$ cat src/rtl/pat_gen_seq.sv
// Pattern-generation sequencer: walks NUM_REGS sub-registers and emits addr/pattern beats to the nopg stage.
// Latency: first beat valid the cycle after start is accepted; one beat per cycle; done pulse one cycle after last beat.
// Backpressure: valid/ready; addr, data and idx hold while ready_i is low; nopg_i aborts a run in progress.
module pat_gen_seq #(
    parameter int ADDR_WIDTH          = 32,
    parameter int DATA_WIDTH          = 12,
    parameter int NUM_REGS            = 21,
    parameter int SUB_REGS_DATA_WIDTH = (ADDR_WIDTH > DATA_WIDTH) ? ADDR_WIDTH : DATA_WIDTH,
    parameter int ADDR_STRIDE         = 4
) (
    input  logic                                             clk_i,
    input  logic                                             rst_i,
    input  logic                                             start_i,
    input  logic [ADDR_WIDTH-1:0]                            base_addr_i,
    input  logic [SUB_REGS_DATA_WIDTH-1:0]                   seed_i,
    input  logic [1:0]                                       mode_i,
    input  logic                                             nopg_i,
    input  logic                                             ready_i,
    output logic                                             valid_o,
    output logic [ADDR_WIDTH-1:0]                            si_addr_o,
    output logic [SUB_REGS_DATA_WIDTH-1:0]                   ctl_pat_data_o,
    output logic                                             cfg_pat_gen_o,
    output logic [((NUM_REGS > 1) ? $clog2(NUM_REGS) : 1)-1:0] idx_o,
    output logic                                             busy_o,
    output logic                                             done_o,
    output logic                                             abort_o
);

    localparam int IDX_W = (NUM_REGS > 1) ? $clog2(NUM_REGS) : 1;
    localparam int SW    = SUB_REGS_DATA_WIDTH;

    localparam logic [1:0] ST_IDLE = 2'd0;
    localparam logic [1:0] ST_RUN  = 2'd1;
    localparam logic [1:0] ST_DONE = 2'd2;

    localparam logic [1:0] MODE_INC  = 2'b00;
    localparam logic [1:0] MODE_WALK = 2'b01;
    localparam logic [1:0] MODE_ALT  = 2'b10;

    localparam logic [IDX_W-1:0]      LAST_IDX = IDX_W'(NUM_REGS - 1);
    localparam logic [ADDR_WIDTH-1:0] STRIDE   = ADDR_WIDTH'(ADDR_STRIDE);
    localparam logic [SW-1:0]         PAT_ONE  = SW'(1);

    // FSM and captured run parameters
    logic [1:0]            r_state;
    logic [IDX_W-1:0]      r_idx;
    logic [ADDR_WIDTH-1:0] r_base;
    logic [SW-1:0]         r_seed;
    logic [1:0]            r_mode;

    // Registered outputs
    logic                  r_valid;
    logic                  r_busy;
    logic                  r_cfg;
    logic                  r_done;
    logic                  r_abort;
    logic [ADDR_WIDTH-1:0] r_addr;
    logic [SW-1:0]         r_data;

    // Next-state values; outputs are derived from these so they line up with the state register
    logic [1:0]            w_nxt_state;
    logic [IDX_W-1:0]      w_nxt_idx;
    logic [ADDR_WIDTH-1:0] w_nxt_base;
    logic [SW-1:0]         w_nxt_seed;
    logic [1:0]            w_nxt_mode;
    logic                  w_nxt_abort;
    logic                  w_nxt_run;
    logic [ADDR_WIDTH-1:0] w_offset;
    logic [ADDR_WIDTH-1:0] w_nxt_addr;
    logic [31:0]           w_shamt;
    logic [SW-1:0]         w_pattern;
    logic [SW-1:0]         w_nxt_data;

    // Next-state logic: a last-beat transfer takes priority over a nopg abort
    always_comb begin
        w_nxt_state = r_state;
        w_nxt_idx   = r_idx;
        w_nxt_base  = r_base;
        w_nxt_seed  = r_seed;
        w_nxt_mode  = r_mode;
        w_nxt_abort = 1'b0;
        case (r_state)
            ST_IDLE: begin
                if (start_i && !nopg_i) begin
                    w_nxt_state = ST_RUN;
                    w_nxt_idx   = '0;
                    w_nxt_base  = base_addr_i;
                    w_nxt_seed  = seed_i;
                    w_nxt_mode  = mode_i;
                end
            end
            ST_RUN: begin
                if (ready_i && (r_idx == LAST_IDX)) begin
                    w_nxt_state = ST_DONE;
                    w_nxt_idx   = '0;
                end else if (nopg_i) begin
                    w_nxt_state = ST_IDLE;
                    w_nxt_idx   = '0;
                    w_nxt_abort = 1'b1;
                end else if (ready_i) begin
                    w_nxt_idx = r_idx + 1'b1;
                end
            end
            ST_DONE: begin
                w_nxt_state = ST_IDLE;
            end
            default: begin
                w_nxt_state = ST_IDLE;
                w_nxt_idx   = '0;
            end
        endcase
    end

    // Beat address and pattern word for the next cycle; zeroed whenever no beat is offered
    always_comb begin
        w_nxt_run  = (w_nxt_state == ST_RUN);
        w_offset   = ADDR_WIDTH'(w_nxt_idx) * STRIDE;
        w_nxt_addr = w_nxt_run ? (w_nxt_base + w_offset) : '0;
        w_shamt    = 32'(w_nxt_idx) % 32'(SW);
        case (w_nxt_mode)
            MODE_INC:  w_pattern = w_nxt_seed + SW'(w_nxt_idx);
            MODE_WALK: w_pattern = PAT_ONE << w_shamt;
            MODE_ALT:  w_pattern = w_nxt_idx[0] ? ~w_nxt_seed : w_nxt_seed;
            default:   w_pattern = w_nxt_seed;
        endcase
        w_nxt_data = w_nxt_run ? w_pattern : '0;
    end

    // State, captured parameters and registered outputs
    always_ff @(posedge clk_i) begin
        if (rst_i) begin
            r_state <= ST_IDLE;
            r_idx   <= '0;
            r_base  <= '0;
            r_seed  <= '0;
            r_mode  <= '0;
            r_valid <= 1'b0;
            r_busy  <= 1'b0;
            r_cfg   <= 1'b0;
            r_done  <= 1'b0;
            r_abort <= 1'b0;
            r_addr  <= '0;
            r_data  <= '0;
        end else begin
            r_state <= w_nxt_state;
            r_idx   <= w_nxt_idx;
            r_base  <= w_nxt_base;
            r_seed  <= w_nxt_seed;
            r_mode  <= w_nxt_mode;
            r_valid <= w_nxt_run;
            r_busy  <= w_nxt_run;
            r_cfg   <= w_nxt_run;
            r_done  <= (w_nxt_state == ST_DONE);
            r_abort <= w_nxt_abort;
            r_addr  <= w_nxt_addr;
            r_data  <= w_nxt_data;
        end
    end

    assign valid_o        = r_valid;
    assign busy_o         = r_busy;
    assign cfg_pat_gen_o  = r_cfg;
    assign done_o         = r_done;
    assign abort_o        = r_abort;
    assign si_addr_o      = r_addr;
    assign ctl_pat_data_o = r_data;
    assign idx_o          = r_idx;

endmodule
$ cat config.mk
export PLATFORM = asap7
export DESIGN_NAME = pat_gen_seq
export DESIGN_NICKNAME = d
export VERILOG_FILES = /design/src/rtl/pat_gen_seq.sv
export SDC_FILE = /design/constraint.sdc
export NUM_CORES = 1
export LEC_CHECK = 0
export ABC_AREA = 1
export BUFFER_PORTS_ARGS = -buffer_cell BUFx3_ASAP7_75t_R
export CAP_MARGIN = 30
export CORE_ASPECT_RATIO = 1.1
export CORE_MARGIN = 1
export CORE_UTILIZATION = 50
export CORNER = BC
export CTS_CLUSTER_SIZE = 14
export DETAILED_ROUTE_END_ITERATION = 12
export PLACE_DENSITY_LB_ADDON = 0.15
export SETUP_SLACK_MARGIN = 20.0
export SLEW_MARGIN = 10
export SYNTH_ARGS = -nofsm -noshare
export SYNTH_HDL_FRONTEND = slang
export SYNTH_SLANG_ARGS = --single-unit
$ cat constraint.sdc
# times in ps, capacitances in fF
create_clock -name clk_i -period 500 [get_ports clk_i]
set_clock_uncertainty 10 [all_clocks]
set_input_delay 50 -clock clk_i [delete_from_list [all_inputs] [get_ports clk_i]]
set_output_delay 50 -clock clk_i [all_outputs]
set_load 5 [all_outputs]
==> flow_summary.json, run 1 <==
{
  "outcome": "finished, final reports clean",
  "antenna_violating_nets_post_route": 0,
  "cpMaxStageDelayCell": "AND2x2_ASAP7_75t_R",
  "syn_nets": 1203,
  "total_of_endpoints_with_negative_setup_slack_in_the_final_report": 0,
  "irDropWorstVdd_mv": 2.394,
  "path_max_fanout": 50,
  "last_element_of_the_critical_path": "ctl_pat_data_o[5]",
  "grt_pass1_wl_um": 4544,
  "synth-main-ff-cell": "DFFHQNx1_ASAP7_75t_R",
  "h-tree-depth": 4,
  "grt_max_degree": 51,
  "post-synth-top-area-fraction": 0.3053,
  "gr-usage-all-layers": 0.1074,
  "die_y_um": 19.03,
  "syn_area_um2": 131.8,
  "root_buffer_master": "BUFx4_ASAP7_75t_R",
  "synth.most_common_cell": "INVx1_ASAP7_75t_R",
  "ys_top_cells_by_area": "DFFHQNx1_ASAP7_75t_R, NOR2x1_ASAP7_75t_R, INVx1_ASAP7_75t_R, AOI21x1_ASAP7_75t_R, OAI21x1_ASAP7_75t_R",
  "worst_hold_path_type": "input pin to flop",
  "reg2reg_slack_ps": 81,
  "final_layout_size_suffix_gt1_frac": 0.3310,
  "worstRegToRegCells": 10,
  "clkSinkCount": 138,
  "top_level_ports": 145,
  "tritoncts": "done",
  "cts.repair.resized": 0,
  "rsz0062_at_grt": "no",
  "routedWlPerCell_um": 2.122,
  "filler_cell_count": 1435,
  "horiz_die_dim_um": 17.48,
  "timing.critical_path.required_ps": 543,
  "ys_seq_area_frac": 0.3053,
  "power_per_cell_area_nw_per_um2": 7580,
  "timing.final.crit_share": 0.8387,
  "wirelength_um": 2950,
  "post-synth-top-area-cell": "DFFHQNx1_ASAP7_75t_R",
  "ys_ff_latch": 138,
  "crit_path_cell_trace": "NAND2x2 -> NOR2x2 -> BUFx3 -> AO21x1 -> OA21x2 -> AND2x2 -> INVx1 -> AO21x1 -> AO21x1 -> AOI21x1",
  "crit_path_start": "r_state[1]",
  "grt_pass1_vias": 8938,
  "globalplace.congestion": 0.5921,
  "multi_input_comb_area_um2": 77.46,
  "drt_iter0_markers": 164,
  "worstPathArrival_ps": 463,
  "detailedPlacementHpwl_um": 2223,
  "syn-mean-instance-area_um2": 0.1166,
  "final_max_slew_viol_count": 0,
  "clkTransAtPathRegs_ps": 13,
  "yosys_warnings": 1,
  "coreArea_um2": 258.5,
  "antennaDiodeCount": 0,
  "grt_overflow": 0,
  "max_stage_delay_ps": 66,
  "worst-slew-pin-transition_ps": 129.1,
  "async_flop_share": 0,
  "routed-via-count": 9474,
  "flow.area_growth_from_synthesis_pct": 15.51,
  "r2r_end": "ctl_pat_data_o[5]",
  "synth_commonest_cells": "INVx1_ASAP7_75t_R, DFFHQNx1_ASAP7_75t_R, NOR2x1_ASAP7_75t_R",
  "cts-buffers-inserted": 17,
  "fin_util": 0.5889,
  "startpoint_type": "flop",
  "max_slew_margin": 0.5966,
  "setup.worst_path.end_class": "flop",
  "total_leakage_power_nw": 98.64,
  "report.final.hold_viol_count": 0,
  "worst_skew_pair.late_latency_ps": 68,
  "layout_min_cycle_time_ps": 419.4,
  "initial_utilization": 0.5098,
  "clk_path_buf_depth": 2,
  "io_buffer_count": 144,
  "count_of_cell_types_in_the_netlist": 41,
  "die_area_um2": 332.6,
  "timing.critical_path.mode_cell": "AO21x1_ASAP7_75t_R",
  "path_class": "flop to flop",
  "synth_cells": 1130,
  "rr_startpoint": "r_state[1]",
  "layout.nets": 1326,
  "route.detailed.vias_per_inst": 6.816,
  "max_freq_ghz": 2.385,
  "placementRows": 62,
  "seqCellArea_um2": 40.24,
  "setup_tns_ps": 0,
  "remaining_drc_errors": 0,
  "maxCapViolations": 0,
  "drt_first_pass_iters": 4
}
critical path: cells and delay by family, from the launching register on:
| family | cells | cell delay, ps |
|---|---|---|
| AO/OA/AOI/OAI | 5 | 116 |
| buffers and inverters | 2 | 88 |
| flip-flops | 1 | 57 |
| AND/OR/NAND/NOR | 3 | 87 |
layout make-up:
class,count,share of cell area
multi-input combinational,724,0.5088
sequential,138,0.2643
timing repair buffer,158,0.09347
inverter,214,0.06397
clock buffer,20,0.02940
tap,124,0.02375
clock inverter,12,0.01628
registers in the layout (all words and copies together), names as in the netlist:
signal / count
ctl_pat_data_o: 32
r_seed: 32
si_addr_o: 32
abort_o: 1
idx_o: 5
r_state: 2
r_mode: 2
r_base: 32
how the worst min path moves through the flow:
| stage | start | to | slack, ps | depth (start not counted) |
|---|---|---|---|---|
| final | base_addr_i[15] | r_base[15] | 2 | 4 |
| after global routing | base_addr_i[15] | r_base[15] | 0.1 | 4 |
| after CTS | base_addr_i[8] | r_base[8] | 0.09 | 4 |
| after detailed placement | r_base[0] | r_base[0] | 36 | 2 |
| after global placement | r_base[1] | si_addr_o[1] | 36 | 2 |
| after floorplan | r_base[0] | r_base[0] | 35 | 2 |
placed cells by master, fill, tap and decap left out, drive strengths merged, types with 6 or more instances in the layout:
master and instances:
INV 221, BUF 178, DFFHQN 138, NOR2 137, NAND2 85, AO21 74, AOI21 66, AND2 63
OAI21 62, OA21 54, AND3 49, XOR2 41, OA22 19, NAND3 19, AND4 10, OR4 10
NOR3 7, XNOR2 7, AOI22 6
layer usage:
| layer | global-route usage | up-vias | routed length, µm |
|---|---|---|---|
| M6 | 0 | 0 | 0 |
| M7 | 0 | - | 0 |
| M5 | 0.03345 | 0 | 121 |
| M2 | 0.2333 | 5068 | 1101 |
| M3 | 0.2262 | 479 | 1486 |
| M4 | 0.02746 | 109 | 241 |
| M1 | - | 3818 | - |
power by group:
group / total (mW) / internal [mW] / switching [mW] / leakage [nW]
Clock: 0.491 / 0.279 / 0.212 / 5.53
Sequential: 0.443 / 0.438 / 0.00495 / 22.6
Combinational: 0.221 / 0.0928 / 0.128 / 70.5
stage by stage:
stage	total power, mW	setup WS [ps]	instance area [µm²]	cells	hold slack (ps)
global route	1.181	63.56	152.2	1390	0.1001
global placement	0.6735	82.43	144.4	1352	36.05
detailed placement	0.6741	79.80	144.4	1352	36.38
floorplan	0.6358	144.9	131.8	1130	35.26
CTS	1.156	82.33	151.3	1384	0.08870
finish	1.154	80.65	152.2	1390	2.167
cells by family after synthesis:
| kind of cell | share of synthesized area |
|---|---|
| AO/OA/AOI/OAI | 0.2418 |
| AND/OR/NAND/NOR | 0.2832 |
| XOR/XNOR | 0.05852 |
| adder cells (fa/ha/maj) | 0.004093 |
| flip-flops | 0.3053 |
| buffers and inverters | 0.1071 |
timing repair:
action	in CTS	in global routing
hold buffers	0	4
setup buffers	0	0
endpoints found under the hold margin	0	6
Note: power is estimated with default switching activity, not from simulation.
==> run 2: changes to the inputs <==
==> constraint.sdc (replaced) <==
# times in ps, capacitances in fF
create_clock -name clk_i -period 390 [get_ports clk_i]
set_clock_uncertainty 10 [all_clocks]
set_input_delay 39 -clock clk_i [delete_from_list [all_inputs] [get_ports clk_i]]
set_output_delay 39 -clock clk_i [all_outputs]
set_load 5 [all_outputs]
==> run 2 against run 1 <==
Compared with the run above:
- utilization up 1.2 points
- sequential power increased by 28%
- via count grew 3.3%
- final cell count is 3.5% higher
- non-clock buffer count is 49 higher
- register-to-register slack got worse by 47 ps
- fmax up 18%
- sequential share of layout area fell by 0.53 points
- worst hold slack worse by 0.33 ps
- critical path type unchanged
- global-route usage grew 0.25 points
- count of clock-buffer cells in the layout up 4
- die area unchanged
==> flow_summary.json, run 2 (synthesis gave the netlist of run 1 again) <==
{
  "outcome": "finished, final reports clean",
  "io_buffer_count": 144,
  "layout.nets": 1375,
  "clkTransAtPathRegs_ps": 12,
  "horiz_die_dim_um": 17.48,
  "timing.final.crit_share": 0.9125,
  "grt_pass1_vias": 9174,
  "p_int_mw": 1.102,
  "fin_util": 0.6013,
  "flow.area_growth_from_synthesis_pct": 17.95,
  "max_slew_margin": 0.6021,
  "drt_iter0_markers": 170,
  "max_freq_ghz": 2.810,
  "rsz0062_at_grt": "no",
  "wirelength_um": 3001,
  "remaining_drc_errors": 0,
  "grt_pass1_wl_um": 4638,
  "setup.worst_path.end_class": "flop",
  "coreArea_um2": 258.5,
  "tritoncts": "done",
  "antenna_violating_nets_post_route": 0,
  "p_switching_uw": 414.8,
  "worstPathArrival_ps": 395,
  "final_cell_mix": "INVx1_ASAP7_75t_R, BUFx3_ASAP7_75t_R, DFFHQNx1_ASAP7_75t_R, NOR2x1_ASAP7_75t_R, NAND2x1_ASAP7_75t_R",
  "m2Wirelength_um": 1111,
  "irDropWorstVdd_mv": 3.363,
  "route.detailed.vias_per_inst": 6.798,
  "clock_power_share": 0.431,
  "m3_wirelength_um": 1555,
  "detailed_place.area_um2": 145.4,
  "root_buffer_master": "BUFx4_ASAP7_75t_R",
  "routedWlPerCell_um": 2.085,
  "final_layout_size_suffix_gt1_frac": 0.3574,
  "initial_utilization": 0.5098,
  "routed-via-count": 9782,
  "netSwitchingFraction": 0.2736,
  "gr-usage-all-layers": 0.1099,
  "seqPwrFrac": 0.375,
  "total_of_endpoints_with_negative_setup_slack_in_the_final_report": 0,
  "final_max_slew_viol_count": 0,
  "worst_hold_margin_ps": 1.835,
  "top_level_ports": 145,
  "filler_cell_count": 1465,
  "drt_first_pass_iters": 4,
  "antennaDiodeCount": 0,
  "total_leakage_power_nw": 102.0,
  "detailedPlacementHpwl_um": 2266,
  "worst_skew_pair.late_latency_ps": 62,
  "clk_path_buf_depth": 2,
  "path_class": "flop to flop",
  "power_per_cell_area_nw_per_um2": 9754,
  "startpoint_type": "flop",
  "die_area_um2": 332.6,
  "h-tree-depth": 4,
  "grt_max_degree": 45,
  "setup_tns_ps": 0,
  "comb_power_share": 0.194,
  "final_design_area_no_fill_um2": 155.5,
  "layout_commonest_cell": "INVx1_ASAP7_75t_R",
  "clkSinkCount": 138,
  "globalplace.congestion": 0.5923,
  "cts-buffers-inserted": 17,
  "worst-slew-pin-transition_ps": 127.3,
  "grt_overflow": 0,
  "maxCapViolations": 0,
  "m4_wirelength_um": 237,
  "timing.critical_path.required_ps": 429,
  "worst_hold_path_type": "input pin to flop",
  "placementRows": 62,
  "layout_min_cycle_time_ps": 355.9,
  "fin_total_pwr_mw": 1.516,
  "die_y_um": 19.03,
  "path_max_fanout": 30,
  "report.final.hold_viol_count": 0
}
==> run 2: final timing paths <==
check                        to  slack (ps)       startpoint  cells past startpoint
max          ctl_pat_data_o[27]          34       r_state[1]                     14
min reg2reg        si_addr_o[1]          36        r_base[1]                      2
max reg2reg  ctl_pat_data_o[27]          34       r_state[1]                     14
min                  r_base[11]           2  base_addr_i[11]                      4
==> run 2: repair_timing <==
item	CTS	global route
hold buffers	41	1
hold endpoints to repair	52	1
setup buffers	0	5
resized for setup	0	2
endpoints found under the setup margin	0	19
==> run 2: stage by stage <==
stage                     instances  setup slack, ps
after floorplan                1130            35.77
after global placement         1359            27.91
after detailed placement       1360            25.84
after CTS                      1433            25.06
after global routing           1439            20.27
final                          1439            34.12
==> run 2: area by class of cell <==
| class | instances | area, µm² | area share |
|---|---|---|---|
| Tap cell | 124 | 3.616 | 0.02326 |
| Clock buffer | 24 | 5.453 | 0.03507 |
| Clock inverter | 8 | 0.9623 | 0.006190 |
| Timing Repair Buffer | 207 | 17.96 | 0.1155 |
| Multi-Input combinational cell | 724 | 77.46 | 0.4983 |
| Sequential cell | 138 | 40.27 | 0.2590 |
| Inverter | 214 | 9.739 | 0.06265 |
==> run 2: routing by layer <==
metal	global-route usage	vias to the layer above	part of all wire
M6	0	0	0
M4	0.02509	113	0.079
M5	0.02837	0	0.032
M2	0.2375	5260	0.37
M7	0	-	0
M3	0.2391	494	0.52
M1	-	3915	-
==> run 2: critical path: stages (launching register included) <==
cell and delay [ps]:
DFFHQNx2_ASAP7_75t_R 55, NAND2x2_ASAP7_75t_R 16, NOR2x2_ASAP7_75t_R 20, NAND2x2_ASAP7_75t_R 16, BUFx6f_ASAP7_75t_R 17, BUFx6f_ASAP7_75t_R 25, NOR2x1_ASAP7_75t_R 11, AO21x1_ASAP7_75t_R 34
NOR2x1_ASAP7_75t_R 16, AND3x1_ASAP7_75t_R 25, AND2x2_ASAP7_75t_R 21, AND3x1_ASAP7_75t_R 23, AND3x1_ASAP7_75t_R 21, OAI21x1_ASAP7_75t_R 9, AOI21x1_ASAP7_75t_R 11
==> run 2: power by group through the flow <==
| stage | registers, mW | logic, mW | clock network (mW) |
|---|---|---|---|
| floorplan | 0.584 | 0.231 | 0 |
| global placement | 0.585 | 0.281 | 0 |
| detailed placement | 0.585 | 0.282 | 0 |
| CTS | 0.569 | 0.293 | 0.660 |
| global route | 0.568 | 0.306 | 0.678 |
| finish | 0.568 | 0.294 | 0.654 |
==> run 3: changes to the inputs <==
--- a/config.mk
+++ b/config.mk
@@ -12,6 +12,8 @@
 export CORE_MARGIN = 1
 export CORE_UTILIZATION = 50
 export CORNER = BC
+export CTS_BUF_LIST = BUFx4_ASAP7_75t_R
+export CTS_CLUSTER_DIAMETER = 5
 export CTS_CLUSTER_SIZE = 14
 export DETAILED_ROUTE_END_ITERATION = 12
 export PLACE_DENSITY_LB_ADDON = 0.15
==> run 3 against run 2 <==
Compared with the run above:
- design area decreased by 2.9%
- final cell count decreased by 1.3%
- total power decreased by 20%
- first-iteration DRC count decreased by 14%
- critical path type unchanged
==> flow_summary.json, run 3 (synthesis gave the netlist of run 1 again) <==
{
  "drt_first_pass_iters": 4,
  "m4_wirelength_um": 237,
  "layout_min_cycle_time_ps": 357.3,
  "filler_cell_count": 1505,
  "path_max_fanout": 30,
  "die_area_um2": 332.6,
  "routed-via-count": 9660,
  "total_of_endpoints_with_negative_setup_slack_in_the_final_report": 0,
  "layout.nets": 1356,
  "final_layout_size_suffix_gt1_frac": 0.3503,
  "grt_overflow": 0,
  "setup.worst_path.end_class": "flop",
  "worstPathArrival_ps": 390,
  "remaining_drc_errors": 0,
  "horiz_die_dim_um": 17.48,
  "place.detailed.instances": 1360,
  "setup_tns_ps": 0,
  "cts-buffers-inserted": 17,
  "routedWlPerCell_um": 2.102,
  "outcome": "finished, final reports clean",
  "flow.area_growth_from_synthesis_pct": 14.52,
  "final_critical_path_setup_slack_ps": 32.75,
  "path_class": "flop to flop",
  "fin_total_pwr_mw": 1.207,
  "clkTransAtPathRegs_ps": 21,
  "globalplace.congestion": 0.5923,
  "worst_hold_margin_ps": 1.802,
  "h-tree-depth": 4,
  "wirelength_um": 2985,
  "reg2reg_slack_ps": 33,
  "detailedPlace.worstSlack_ps": 25.84,
  "tritoncts": "done",
  "final_cell_count_no_fill": 1420,
  "root_buffer_master": "BUFx4_ASAP7_75t_R",
  "rsz0062_at_grt": "no",
  "clk_path_buf_depth": 2,
  "startpoint_type": "flop",
  "highest_layer": "M5",
  "timing.critical_path.required_ps": 422,
  "placementRows": 62,
  "io_buffer_count": 144,
  "layout_commonest_cell": "INVx1_ASAP7_75t_R",
  "worst_skew_pair.late_latency_ps": 57,
  "max_freq_ghz": 2.799,
  "route.detailed.vias_per_inst": 6.803,
  "drt_iter0_markers": 147,
  "final_cell_mix": "INVx1_ASAP7_75t_R, BUFx3_ASAP7_75t_R, DFFHQNx1_ASAP7_75t_R, NOR2x1_ASAP7_75t_R, NAND2x1_ASAP7_75t_R",
  "grt_max_degree": 45,
  "max_slew_margin": 0.6008,
  "final_max_slew_viol_count": 0,
  "maxCapViolations": 0,
  "worst_hold_path_type": "input pin to flop",
  "worst-slew-pin-transition_ps": 127.7,
  "grt_pass1_vias": 9051,
  "m3_wirelength_um": 1545,
  "antenna_violating_nets_post_route": 0,
  "grt_pass1_wl_um": 4583,
  "timing.final.crit_share": 0.9160,
  "coreArea_um2": 258.5,
  "clkSinkCount": 138,
  "irDropWorstVdd_mv": 2.439,
  "top_level_ports": 145,
  "initial_utilization": 0.5098,
  "gr-usage-all-layers": 0.1084,
  "antennaDiodeCount": 0,
  "m2Wirelength_um": 1111,
  "detailedPlacementHpwl_um": 2266,
  "power_per_cell_area_nw_per_um2": 7996,
  "report.final.hold_viol_count": 0,
  "die_y_um": 19.03,
  "total_leakage_power_nw": 97.57
}
run 3: cell types whose count changed in the layout (fill, tap and decap cells not counted), moves of 2 or more:
cell | before | now
BUFx12_ASAP7_75t_R | 3 | 0
DFFHQNx2_ASAP7_75t_R | 2 | 4
BUFx10_ASAP7_75t_R | 16 | 0
INVx2_ASAP7_75t_R | 9 | 12
BUFx24_ASAP7_75t_R | 3 | 0
INVx4_ASAP7_75t_R | 2 | 5
BUFx2_ASAP7_75t_R | 43 | 22
BUFx4_ASAP7_75t_R | 1 | 18
DFFHQNx1_ASAP7_75t_R | 136 | 134
BUFx3_ASAP7_75t_R | 160 | 162
run 3: where the power goes:
part	internal [mW]	total, mW	switching (mW)
sequential	0.558	0.564	0.00591
clock	0.132	0.352	0.221
combinational	0.124	0.291	0.166
total	0.814	1.21	0.393
run 3: path summary, 6_finish.rpt:
path              cells past startpoint                 end       startpoint
setup / recovery                     14  ctl_pat_data_o[27]       r_state[1]
hold / removal                        4          r_base[27]  base_addr_i[27]
setup reg to reg                     14  ctl_pat_data_o[27]       r_state[1]
hold reg to reg                       2        si_addr_o[1]        r_base[1]
run 3: final cells by class:
cell class / instances / area, µm² / share of cell area
flip-flops and latches: 138 / 40.30 / 0.2670
repair buffers: 188 / 16.53 / 0.1095
inverters: 214 / 9.739 / 0.06452
well taps: 124 / 3.616 / 0.02395
multi-input cells: 724 / 77.52 / 0.5136
clock buffers: 18 / 1.837 / 0.01217
clock inverters: 14 / 1.400 / 0.009273
run 3: worst max-delay path: stages, from the launching register on:
cell                  delay [ps]
DFFHQNx2_ASAP7_75t_R          57
NAND2x2_ASAP7_75t_R           16
NOR2x2_ASAP7_75t_R            20
NAND2x2_ASAP7_75t_R           14
BUFx6f_ASAP7_75t_R            19
BUFx6f_ASAP7_75t_R            26
NOR2x1_ASAP7_75t_R            11
AO21x1_ASAP7_75t_R            34
NOR2x1_ASAP7_75t_R            16
AND3x1_ASAP7_75t_R            25
AND2x2_ASAP7_75t_R            21
AND3x1_ASAP7_75t_R            23
AND3x1_ASAP7_75t_R            21
OAI21x1_ASAP7_75t_R            8
AOI21x1_ASAP7_75t_R           11
run 3: through the flow:
| step | area, µm² | utilization |
|---|---|---|
| floorplan | 131.8 | - |
| global placement | 145.1 | 0.5612 |
| detailed placement | 145.4 | 0.5624 |
| CTS | 149.9 | 0.5797 |
| global route | 150.9 | 0.5839 |
| finish | 150.9 | 0.5839 |
run 3: timing repair:
item                       in CTS  in global routing
setup endpoints to repair       0                 22
hold endpoints to repair       17                  5
gates resized for setup         0                  5
hold buffers                   17                  5
setup buffers                   0                  6
run 3: per-layer routing:
metal / track usage / vias to the layer above
M7: 0 / -
M6: 0 / 0
M5: 0.02693 / 0
M4: 0.02497 / 110
M3: 0.2350 / 477
M2: 0.2361 / 5196
M1: - / 3877
